## src/rtl/fetch_ctrl.sv

```systemverilog
// rtl/fetch_ctrl.sv - fetch sequencer owning the PC, one outstanding word request
//
// Purpose: issues instruction fetches over a req/ready address handshake with
// an rvalid response, holds the fetched word for decode under stall, and
// applies branch/jump redirects while discarding any stale in-flight response.
//
// Ports:
//   i_clk, i_arst              clock, asynchronous active-low reset
//   i_redirect, i_redirect_pc  redirect request and target (low 2 bits ignored)
//   i_stall                    decode cannot accept the presented instruction
//   o_mem_req, o_mem_addr      request valid and word address
//   i_mem_ready                memory accepts the request this cycle
//   i_mem_rvalid, i_mem_rdata  response valid and instruction word
//   o_instr_valid              o_instruction / o_pc / o_pc_plus4 valid for decode
//   o_instruction, o_pc        fetched word and its PC
//   o_pc_plus4                 o_pc + 4, wrapping
module fetch_ctrl #(
  parameter int                    ADDR_WIDTH  = 64,
  parameter int                    INSTR_WIDTH = 32,
  parameter logic [ADDR_WIDTH-1:0] RESET_PC    = '0
) (
  input  logic                   i_clk,
  input  logic                   i_arst,
  input  logic                   i_redirect,
  input  logic [ADDR_WIDTH-1:0]  i_redirect_pc,
  input  logic                   i_stall,
  output logic                   o_mem_req,
  output logic [ADDR_WIDTH-1:0]  o_mem_addr,
  input  logic                   i_mem_ready,
  input  logic                   i_mem_rvalid,
  input  logic [INSTR_WIDTH-1:0] i_mem_rdata,
  output logic                   o_instr_valid,
  output logic [INSTR_WIDTH-1:0] o_instruction,
  output logic [ADDR_WIDTH-1:0]  o_pc,
  output logic [ADDR_WIDTH-1:0]  o_pc_plus4
);

  typedef enum logic [1:0] {
    S_IDLE,
    S_REQ,
    S_WAIT,
    S_OUT
  } state_t;

  state_t                 r_state;
  logic [ADDR_WIDTH-1:0]  r_pc;
  logic                   r_drop;   // outstanding response belongs to an abandoned PC
  logic [INSTR_WIDTH-1:0] r_instr;

  logic [ADDR_WIDTH-1:0]  w_target;
  logic [ADDR_WIDTH-1:0]  w_pc_plus4;

  assign w_target   = i_redirect_pc & ~ADDR_WIDTH'(3);
  assign w_pc_plus4 = r_pc + ADDR_WIDTH'(4);

  always_ff @(posedge i_clk or negedge i_arst) begin
    if (!i_arst) begin
      r_state <= S_IDLE;
      r_pc    <= RESET_PC;
      r_drop  <= 1'b0;
      r_instr <= '0;
    end else begin
      case (r_state)
        S_IDLE: begin
          if (i_redirect) r_pc <= w_target;
          r_state <= S_REQ;
        end
        S_REQ: begin
          // A request accepted in the same cycle as a redirect fetches the
          // old PC; remember to throw its response away.
          if (i_redirect) r_pc <= w_target;
          if (i_mem_ready) begin
            r_state <= S_WAIT;
            r_drop  <= i_redirect;
          end
        end
        S_WAIT: begin
          if (i_redirect) begin
            r_pc <= w_target;
            if (i_mem_rvalid) begin
              r_drop  <= 1'b0;
              r_state <= S_REQ;
            end else begin
              r_drop  <= 1'b1;
            end
          end else if (i_mem_rvalid) begin
            if (r_drop) begin
              r_drop  <= 1'b0;
              r_state <= S_REQ;
            end else begin
              r_instr <= i_mem_rdata;
              r_state <= S_OUT;
            end
          end
        end
        S_OUT: begin
          // Redirect wins over stall: the held instruction is on a dead path.
          if (i_redirect) begin
            r_pc    <= w_target;
            r_state <= S_REQ;
          end else if (!i_stall) begin
            r_pc    <= w_pc_plus4;
            r_state <= S_REQ;
          end
        end
        default: r_state <= S_IDLE;
      endcase
    end
  end

  assign o_mem_req     = (r_state == S_REQ);
  assign o_instr_valid = (r_state == S_OUT);
  assign o_mem_addr    = r_pc;
  assign o_pc          = r_pc;
  assign o_pc_plus4    = w_pc_plus4;
  assign o_instruction = r_instr;

endmodule

```

## config.mk

```make
export PLATFORM = asap7
export DESIGN_NAME = fetch_ctrl
export DESIGN_NICKNAME = d
export VERILOG_FILES = /design/src/rtl/fetch_ctrl.sv
export SDC_FILE = /design/constraint.sdc
export NUM_CORES = 1
export LEC_CHECK = 0
export ABC_CLOCK_PERIOD_IN_PS = 480
export CAP_MARGIN = 0
export CORE_ASPECT_RATIO = 0.75
export CORE_MARGIN = 1
export CORE_UTILIZATION = 40
export CORNER = TC
export DETAILED_ROUTE_END_ITERATION = 12
export DONT_BUFFER_PORTS = 1
export PLACE_DENSITY_LB_ADDON = 0.15
export SLEW_MARGIN = 30
export SYNTH_ARGS = -nofsm -noshare
export SYNTH_HDL_FRONTEND = slang
export SYNTH_SLANG_ARGS = --single-unit
```

## constraint.sdc

```tcl
# times in ps, capacitances in fF
create_clock -name i_clk -period 480 [get_ports i_clk]
set_input_delay 96 -clock i_clk [delete_from_list [all_inputs] [get_ports i_clk]]
set_output_delay 96 -clock i_clk [all_outputs]
set_load 5 [all_outputs]
```

==> results of run 1 <==
[synthesized netlist by cell type]
library cell    n  share of area, %
AND2x2         24               2.1
AND3x1          4              0.35
AND4x1          1              0.10
AND5x1          2              0.23
AO21x1         74               6.5
AO221x1         2              0.29
AO222x2         1              0.17
AO22x1          6              0.78
AO32x1          6              0.70
AOI211x1        1              0.17
AOI21x1        22               2.6
AOI221x1        5               1.0
AOI22x1         6              0.87
BUFx2         112               8.1
BUFx3           3              0.26
BUFx6f          1              0.15
DFFASRHQNx1    97                37
INVx1         116               5.1
NAND2x1        12               1.0
NOR2x1         54               4.7
NOR3x1          6              0.96
OA211x2        13               1.5
OA21x2         45               4.6
OA221x2         1              0.23
OA222x2         5              0.87
OA22x2          5              0.73
OA33x2          4              0.58
OAI21x1        11               1.3
OAI22x1         4              0.58
OR2x2          23               2.0
OR3x1          48               4.2
OR3x2           1              0.10
OR4x1          41               4.2
OR4x2           2              0.23
OR5x1          11               1.3
TIEHIx1         1             0.044
TIELOx1         1             0.044
XNOR2x2        29               4.6
XOR2x2          1              0.16
[layer usage]
metal / vias to the layer above / routed length, µm
M7: - / 0
M6: 0 / 0
M5: 0 / 211
M4: 268 / 452
M3: 786 / 1280
M2: 4474 / 1150
M1: 2756 / -
[power by group through the flow]
stage          registers, mW  clock network (mW)  logic, mW
2_1_floorplan          0.406                   0      0.636
3_3_place_gp           0.415                   0      0.664
3_5_place_dp           0.418                   0      0.666
4_1_cts                0.405               0.152      0.694
5_1_grt                0.410               0.159      0.717
6_report               0.405               0.150      0.694
[critical path, stage by stage, from the launching register on]
cell	delay, ps
DFFASRHQNx1	67
OR4x2	50
OR4x2	55
BUFx3	26
OR3x2	49
OR3x1	46
AOI21x1	37
[layout make-up]
type,instances,share of cell area [%]
multi-input cells,470,45.5
flip-flops and latches,97,32.9
well taps,100,2.61
clock buffers,12,1.32
clock inverters,4,0.535
tie cells,103,4.03
inverters,116,4.55
repair buffers,104,8.53
[path summary, 6_finish.rpt]
kind,depth (start not counted),start,to,slack (ps)
max,6,o_mem_addr[13]$_DFFE_PN0P_,o_pc_plus4[58],-20
min,0,i_arst,o_mem_addr[12]$_DFFE_PN0P_,8
max reg2reg,7,o_mem_addr[13]$_DFFE_PN0P_,o_mem_addr[40]$_DFFE_PN0P_,85
min reg2reg,2,o_instruction[29]$_DFFE_PN0P_,o_instruction[29]$_DFFE_PN0P_,76
max in group asynchronous,1,i_arst,o_instruction[1]$_DFFE_PN0P_,401
min in group i_clk,2,i_redirect_pc[28],o_mem_addr[28]$_DFFE_PN0P_,23
[sequential cells by signal, summed over array words and instances, names as in the netlist]
register / flops
r_drop: 1
o_mem_addr: 62
o_instruction: 32
r_state: 2
[what timing repair did]
| action | in CTS | in global routing |
|---|---|---|
| pin swaps | 27 | 24 |
| resized for setup | 20 | 13 |
| hold endpoints to repair | 24 | 0 |
| endpoints found under the setup margin | 41 | 41 |
| setup buffers | 42 | 20 |
| hold buffers | 2 | 0 |
[through the flow]
stage               utilization, %  setup TNS (ps)  power, mW  cells  hold slack, ps
finish                        45.4            -253       1.25   1006            8.15
global route                  45.4            -650       1.29   1006            3.77
CTS                           44.4            -305       1.25    986            1.42
detailed placement            41.7               0       1.08    926            76.7
global placement              41.7               0       1.08    926            77.2
floorplan                        -               0       1.04    902            70.2
[kinds of logic after synthesis]
group / Yosys count / synth area share, %
AND/OR/NAND/NOR: 229 / 21.5
buffers and inverters: 232 / 13.6
flip-flops: 97 / 36.7
AO/OA/AOI/OAI: 211 / 23.4
other: 2 / 0.0872
XOR/XNOR: 30 / 4.80
==> impl_metrics.csv, run 1 <==
group,metric,value,unit
die,ioPinCount,328,
setup_path,worstPathMaxFanout,6,
placement,dpl-instance-area,103,µm²
power,pwr-share-clk,12.0,%
power,switching_power,0.639,mW
die,die_h,15.7,µm
setup_path,cp-start-kind,"register",
detailed_routing,drt_first_pass_iters,4,
grt,grt_pass1_vias,7212,
setup_path,end_kind,"output port",
outcome,outcome,"finished with violations",
synth,syn-instance-count,801,
die,num_rows,50,
detailed_routing,post_drt_via_cell_ratio,8.23,
setup_path,cp.required,384,ps
final_layout,finalNetCount,1003,
sta,period_share,104,%
run,cap_violations,0,
power,seqPwrFrac,32.4,%
sta,max_freq,2.00,GHz
clocking,clock_path_buffers,2,
sta,worst_pin_slew,169,ps
final_layout,area_delta_synth_final,11.5,%
grt,grt-ovfl-total,0,
detailed_routing,avgRoutedWirePerCell,3.08,µm
sta,rsz0062_at_grt,"true",
power,max-vdd-ir-drop,2.59,mV
clocking,tritoncts,"built",
power,swShare,51.2,%
clocking,clock-root-buffer,"BUFx4",
synth,synth-warning-count,1,
placement,portBuffers,0,
synth,yosys.cell_types.count,39,
sta,drv_slew,0,
clocking,clock_sinks,97,
final_layout,multi_input_area,50.9,µm²
placement,gp_congestion,0.569,
detailed_routing,vias,8284,
sta,fin_crit,500,ps
power,leakage,78.9,nW
clocking,tritoncts.num_buffers,9,
detailed_routing,routed_wl,3.10,mm
setup_path,critical_path_arrival,404,ps
power,comb_power_share,55.6,%
detailed_routing,drt_iter0_drc,198,
power,power.density,11200,mW/mm²
synth,syn_avg_cell_area,0.125,µm²
die,die_w,20.3,µm
sta,setup_viol_count_final,29,
sta,finClkSkew,5.91,ps
sta,report.final.hold_viol_count,0,
grt,m2_usage,26.7,%
sta,setup_slack,-19.5,ps
placement,hpwlAfterDp,2.28,mm
grt,grtUsageTotal,11.3,%
synth,synth_seq_cells,97,
synth,ys_seq_area_share,36.7,%
final_layout,fillers,1344,
detailed_routing,drcViolationCount,0,
final_layout,layout_common_cells,"INVx1 (115), DFFASRHQNx1 (97), TIEHIx1 (97)",
die,initial_core_util,40.7,%
synth,syn_area,100,µm²
min_path,hold_class,"input port to asynchronous set/reset pin",
die,core,246,µm²
final_layout,drive_gt1_share,32.8,%
grt,m4_usage,5.53,%
final_layout,regArea,36.8,µm²
placement,dp_slack,22.8,ps
grt,grt_max_degree,74,
setup_path,path_class,"register to output port",
grt,top_usage_layer,"M2",
clocking,h-tree-depth,3,
sta,slew_headroom,47.1,%
clocking,clk_latency,69,ps
die,die_area,319,µm²
grt,grt_pass1_wl,4.37,mm
final_layout,antenna_cells,0,
final_layout,fin_area,112,µm²
outcome,violations,"setup timing",
clocking,path_clk_slew,33,ps
final_layout,layout_commonest_cell,"INVx1",
power,p_int,0.610,mW
detailed_routing,postRouteAntennaNets,0,
grt,grt_use_m3,19.6,%
No activity file was read; power rests on OpenSTA's default activity.
==> run 2: changes to the inputs <==
--- a/constraint.sdc
+++ b/constraint.sdc
@@ -3,3 +3,3 @@
 set_input_delay 96 -clock i_clk [delete_from_list [all_inputs] [get_ports i_clk]]
 set_output_delay 96 -clock i_clk [all_outputs]
-set_load 5 [all_outputs]
+set_load 1 [all_outputs]
==> impl_metrics.csv, run 2 (synthesis results as in run 1) <==
group,metric,value,unit
outcome,outcome,"finished with violations",
outcome,violations,"setup timing",
setup_path,worstPathMaxFanout,6,
sta,worst_pin_slew,185,ps
detailed_routing,postRouteAntennaNets,0,
die,num_rows,50,
sta,period_share,103,%
setup_path,cp.required,384,ps
power,pwr-share-clk,14.0,%
final_layout,layout_commonest_cell,"INVx1",
final_layout,area_delta_synth_final,7.75,%
clocking,tritoncts,"built",
sta,setup_slack,-14.1,ps
clocking,clk_latency,69,ps
setup_path,crit_chain,"OR5x1, OR3x2, BUFx3, OR3x2, OR3x1, OA21x2",
setup_path,critPathCapture,"o_pc_plus4[57]",
detailed_routing,avgRoutedWirePerCell,3.13,µm
power,p_int,0.583,mW
sta,whs,8.94,ps
run,cap_violations,0,
sta,fin_crit,494,ps
setup_path,path_class,"register to output port",
final_layout,fillers,1330,
sta,slew_headroom,42.2,%
detailed_routing,routed_wl,3.05,mm
detailed_routing,vias,8045,
die,die_h,15.7,µm
placement,hpwlAfterDp,2.25,mm
setup_path,crit_family,"simple AND/OR/NAND/NOR gates",
placement,gp_congestion,0.571,
die,ioPinCount,328,
setup_path,reg2reg_from,"o_mem_addr[12]$_DFFE_PN0P_",
setup_path,startpoint,"o_mem_addr[6]$_DFFE_PN0P_",
grt,grtUsageTotal,11.2,%
final_layout,antenna_cells,0,
detailed_routing,post_drt_via_cell_ratio,8.28,
clocking,clock-root-buffer,"BUFx4",
power,swShare,41.2,%
final_layout,fin_area,108,µm²
final_layout,layout_common_cells,"INVx1 (115), DFFASRHQNx1 (97), TIEHIx1 (97)",
die,initial_core_util,40.7,%
grt,grt_pass1_wl,4.34,mm
detailed_routing,routed-wl-m4,441,µm
sta,max_freq,2.02,GHz
clocking,tritoncts.num_buffers,9,
die,die_area,319,µm²
sta,report.final.hold_viol_count,0,
placement,dp_slack,17.8,ps
setup_path,rr_worst_depth,8,
detailed_routing,drt_iter0_drc,125,
placement,portBuffers,0,
power,max-vdd-ir-drop,2.00,mV
final_layout,finalNetCount,969,
power,power.density,9180,mW/mm²
setup_path,critical_path_arrival,398,ps
setup_path,rr_endpoint,"o_mem_addr[40]$_DFFE_PN0P_",
power,seqPwrFrac,41.2,%
sta,drv_slew,0,
setup_path,max_stage_delay,65,ps
clocking,clock_sinks,97,
setup_path,worst-path-stages,6,
detailed_routing,drcViolationCount,0,
setup_path,cp.buffers_inverters,1,
final_layout,fin_util,43.9,%
clocking,clock_path_buffers,2,
die,die_w,20.3,µm
min_path,hold_class,"input port to asynchronous set/reset pin",
setup_path,end_kind,"output port",
sta,finClkSkew,6.43,ps
clocking,path_clk_slew,33,ps
detailed_routing,wl_m3,1.24,mm
power,leakage,72.6,nW
sta,rsz0062_at_grt,"true",
placement,dpl-instance-area,102,µm²
grt,grt-ovfl-total,0,
setup_path,crit_slowest_cell,"DFFASRHQNx1",
setup_path,cp-start-kind,"register",
setup_path,critPathMostFrequentCell,"OR3x2",
setup_path,rrSetupSlack,75,ps
detailed_routing,wl_m2,1.15,mm
grt,grt_max_degree,73,
final_layout,drive_gt1_share,29.5,%
grt,grt_pass1_vias,7052,
final_layout,largest_reg_flops,62,
sta,setup_viol_count_final,20,
power,switching_power,0.408,mW
power,comb_power_share,44.7,%
die,core,246,µm²
detailed_routing,drt_first_pass_iters,4,
clocking,h-tree-depth,3,
[run 2: cell count changes in the layout (fill, tap and decap cells not counted), sizes merged]
| cell | change |
|---|---|
| BUF | -35 |
| INV | +1 |
[run 2: cell type report]
class                      count  area (µm²)  area share [%]
clock inverter                 5       0.656           0.607
clock buffer                  11        1.20            1.11
inverter                     116        5.09            4.71
timing repair buffer          70        6.52            6.03
tap                          100        2.92            2.70
multi-input combinational    470        50.4            46.7
tie                          103        4.51            4.17
sequential                    97        36.8            34.0
[run 2: power by group through the flow]
stage,clock network [mW],logic [mW],registers (mW)
floorplan,0,0.408,0.404
global placement,0,0.430,0.416
detailed placement,0,0.433,0.418
CTS,0.142,0.443,0.409
global route,0.148,0.468,0.415
finish,0.139,0.444,0.409
[run 2: worst min-delay path by stage]
stage / from / to / slack [ps]
floorplan: o_mem_addr[47]$_DFFE_PN0P_ / o_mem_addr[47]$_DFFE_PN0P_ / 70
global placement: o_instruction[15]$_DFFE_PN0P_ / o_instruction[15]$_DFFE_PN0P_ / 77
detailed placement: o_instruction[5]$_DFFE_PN0P_ / o_instruction[5]$_DFFE_PN0P_ / 77
CTS: i_arst / o_mem_addr[23]$_DFFE_PN0P_ / 2
global route: i_arst / o_mem_addr[24]$_DFFE_PN0P_ / 4
finish: i_arst / o_mem_addr[24]$_DFFE_PN0P_ / 9
[run 2: metrics by stage]
step,setup TNS [ps],std cells,power (mW)
global route,-450,972,1.03
CTS,-206,960,0.995
floorplan,0,902,0.813
finish,-155,972,0.992
global placement,0,917,0.846
detailed placement,0,917,0.852
[run 2: timing repair]
| item | 4_1_cts | 5_1_grt |
|---|---|---|
| hold buffers | 3 | 0 |
| gates resized for setup | 15 | 9 |
| setup buffers | 24 | 12 |
| setup endpoints to repair | 38 | 34 |
| pin swaps | 15 | 20 |
| hold endpoints to repair | 3 | 0 |
[run 2: layer usage]
metal | part of all wire, % | GRT usage (%)
M7 | 0 | 0
M6 | 0 | 0
M5 | 7.0 | 4.26
M4 | 14 | 5.65
M3 | 41 | 19.2
M2 | 38 | 26.3
[run 2: worst register-to-register path: stages (launching register included)]
cell,delay [ps]
DFFASRHQNx1,72
OR4x2,51
OR4x2,51
OR4x2,57
BUFx3,29
OR3x1,40
BUFx3,26
OA33x2,39
OA211x2,37
==> run 3: changes to the inputs <==
Settings changed: CTS_BUF_LIST set to BUFx16f_ASAP7_75t_R, SLEW_MARGIN 30 to 5.
==> impl_metrics.csv, run 3 (synthesis results as in run 1) <==
group,metric,value,unit
power,power.total,1.09,mW
setup_path,max_stage_delay,61,ps
clocking,path_clk_slew,16,ps
grt,grt_pass1_vias,6933,
setup_path,end_kind,"output port",
detailed_routing,post_drt_via_cell_ratio,8.29,
sta,max_freq,2.09,GHz
final_layout,layout_common_cells,"INVx1 (116), DFFASRHQNx1 (97), TIEHIx1 (97)",
die,initial_core_util,40.7,%
detailed_routing,wl_m3,1.22,mm
setup_path,critPathMostFrequentCell,"OR5x1",
final_layout,drive_gt1_share,25.7,%
final_layout,fin_area,107,µm²
sta,drv_slew,0,
die,ioPinCount,328,
placement,gp_congestion,0.571,
power,max-vdd-ir-drop,2.18,mV
setup_path,crit_slowest_cell,"DFFASRHQNx1",
sta,tns,0,ps
clocking,tritoncts,"built",
setup_path,cp.buffers_inverters,1,
detailed_routing,routed-wl-m4,428,µm
setup_path,crit_chain,"OR5x1, OR3x2, BUFx6f, OR3x1, OR5x1, OA21x2",
detailed_routing,wl_m2,1.15,mm
sta,report.final.hold_viol_count,0,
run,cap_violations,0,
grt,grt_pass1_wl,4.28,mm
setup_path,worstPathMaxFanout,11,
detailed_routing,routed_wl,3.01,mm
setup_path,rr_worst_depth,7,
die,die_h,15.7,µm
sta,slew_headroom,47.0,%
detailed_routing,vias,7827,
clocking,tritoncts.num_buffers,9,
detailed_routing,avgRoutedWirePerCell,3.19,µm
clocking,clk_latency,51,ps
final_layout,layout_commonest_cell,"INVx1",
sta,rsz0062_at_grt,"true",
die,die_area,319,µm²
die,num_rows,50,
setup_path,cp-start-kind,"register",
grt,grtUsageTotal,11.0,%
placement,dpl-instance-area,102,µm²
detailed_routing,drcViolationCount,0,
placement,portBuffers,0,
final_layout,antenna_cells,0,
final_layout,area_delta_synth_final,6.26,%
detailed_routing,drt_first_pass_iters,4,
power,leakage,69.5,nW
min_path,hold_class,"input port to asynchronous set/reset pin",
sta,period_share,99.7,%
placement,hpwlAfterDp,2.25,mm
clocking,clock-root-buffer,"BUFx16f",
power,power.density,10200,mW/mm²
setup_path,crit_family,"simple AND/OR/NAND/NOR gates",
final_layout,largest_reg_flops,62,
sta,worst_pin_slew,170,ps
sta,setup_viol_count_final,0,
detailed_routing,postRouteAntennaNets,0,
clocking,clock_path_buffers,2,
setup_path,worst-path-stages,6,
setup_path,critical_path_arrival,382,ps
clocking,clock_sinks,97,
sta,finClkSkew,5.92,ps
final_layout,fin_util,43.3,%
outcome,outcome,"completed",
sta,fin_crit,478,ps
grt,grt_max_degree,98,
setup_path,path_class,"register to output port",
clocking,h-tree-depth,3,
final_layout,finalNetCount,941,
detailed_routing,drt_iter0_drc,183,
die,core,246,µm²
setup_path,cp.required,384,ps
die,die_w,20.3,µm
grt,grt-ovfl-total,0,
==> run 3: cell count changes in the layout (fill, tap and decap cells not counted), moves of 4 or more <==
cell,delta
BUFx16f,+9
BUFx2,-4
BUFx3,-19
BUFx4,-9
BUFx6f,-5
NOR2x1,+4
NOR2x2,-4
==> run 3: area by class of cell <==
class | count | area (µm²)
fillers | 1319 | 140
multi-input cells | 470 | 49.9
flip-flops and latches | 97 | 36.8
inverters | 116 | 5.09
tie cells | 103 | 4.51
repair buffers | 42 | 3.79
well taps | 100 | 2.92
clock buffers | 9 | 2.89
clock inverters | 7 | 0.758
==> run 3: timing repair <==
action / in CTS / in global routing
setup buffers: 6 / 5
hold buffers: 0 / 0
pin swaps: 3 / 6
setup endpoints to repair: 28 / 13
resized for setup: 5 / 2
==> run 3: path summary, 6_finish.rpt <==
path	startpoint	slack [ps]	endpoint
worst min register to register	o_instruction[5]$_DFFE_PN0P_	77	o_instruction[5]$_DFFE_PN0P_
worst max-delay path	o_mem_addr[5]$_DFFE_PN0P_	2	o_pc_plus4[27]
min in group i_clk	i_redirect_pc[28]	45	o_mem_addr[28]$_DFFE_PN0P_
worst max register to register	o_mem_addr[12]$_DFFE_PN0P_	87	o_mem_addr[40]$_DFFE_PN0P_
max in group asynchronous	i_arst	401	o_instruction[24]$_DFFE_PN0P_
worst min-delay path	i_arst	20	o_mem_addr[14]$_DFFE_PN0P_
==> run 3: per-stage QoR <==
step	hold WS (ps)	worst slack, ps	std cells
after CTS	21.0	0.434	939
final	20.2	1.55	944
after detailed placement	76.6	17.8	917
after floorplan	70.2	24.0	902
after global routing	20.1	-5.17	944
after global placement	76.8	20.7	917
==> run 3: worst register-to-register path: cells and delay by family, from the launching register on <==
family,cells,stage delay [ps]
AOI/OAI and AO/OA,2,82
buffers and inverters,1,29
and+or+nand+nor,4,207
DFF,1,67
==> run 3: report_power, final <==
| part | switching (mW) | internal, mW | total, mW |
|---|---|---|---|
| Clock | 0.104 | 0.135 | 0.239 |
| Sequential | 0.0783 | 0.335 | 0.413 |
| Combinational | 0.238 | 0.198 | 0.437 |
| Total | 0.420 | 0.668 | 1.09 |
==> run 3: layer usage <==
layer | global-route usage, % | up-vias | share of wire (%)
M7 | 0 | - | 0
M6 | 0 | 0 | 0
M5 | 4.30 | 0 | 7.0
M4 | 5.52 | 271 | 14
M3 | 18.9 | 728 | 41
M2 | 26.1 | 4193 | 38
M1 | - | 2635 | -
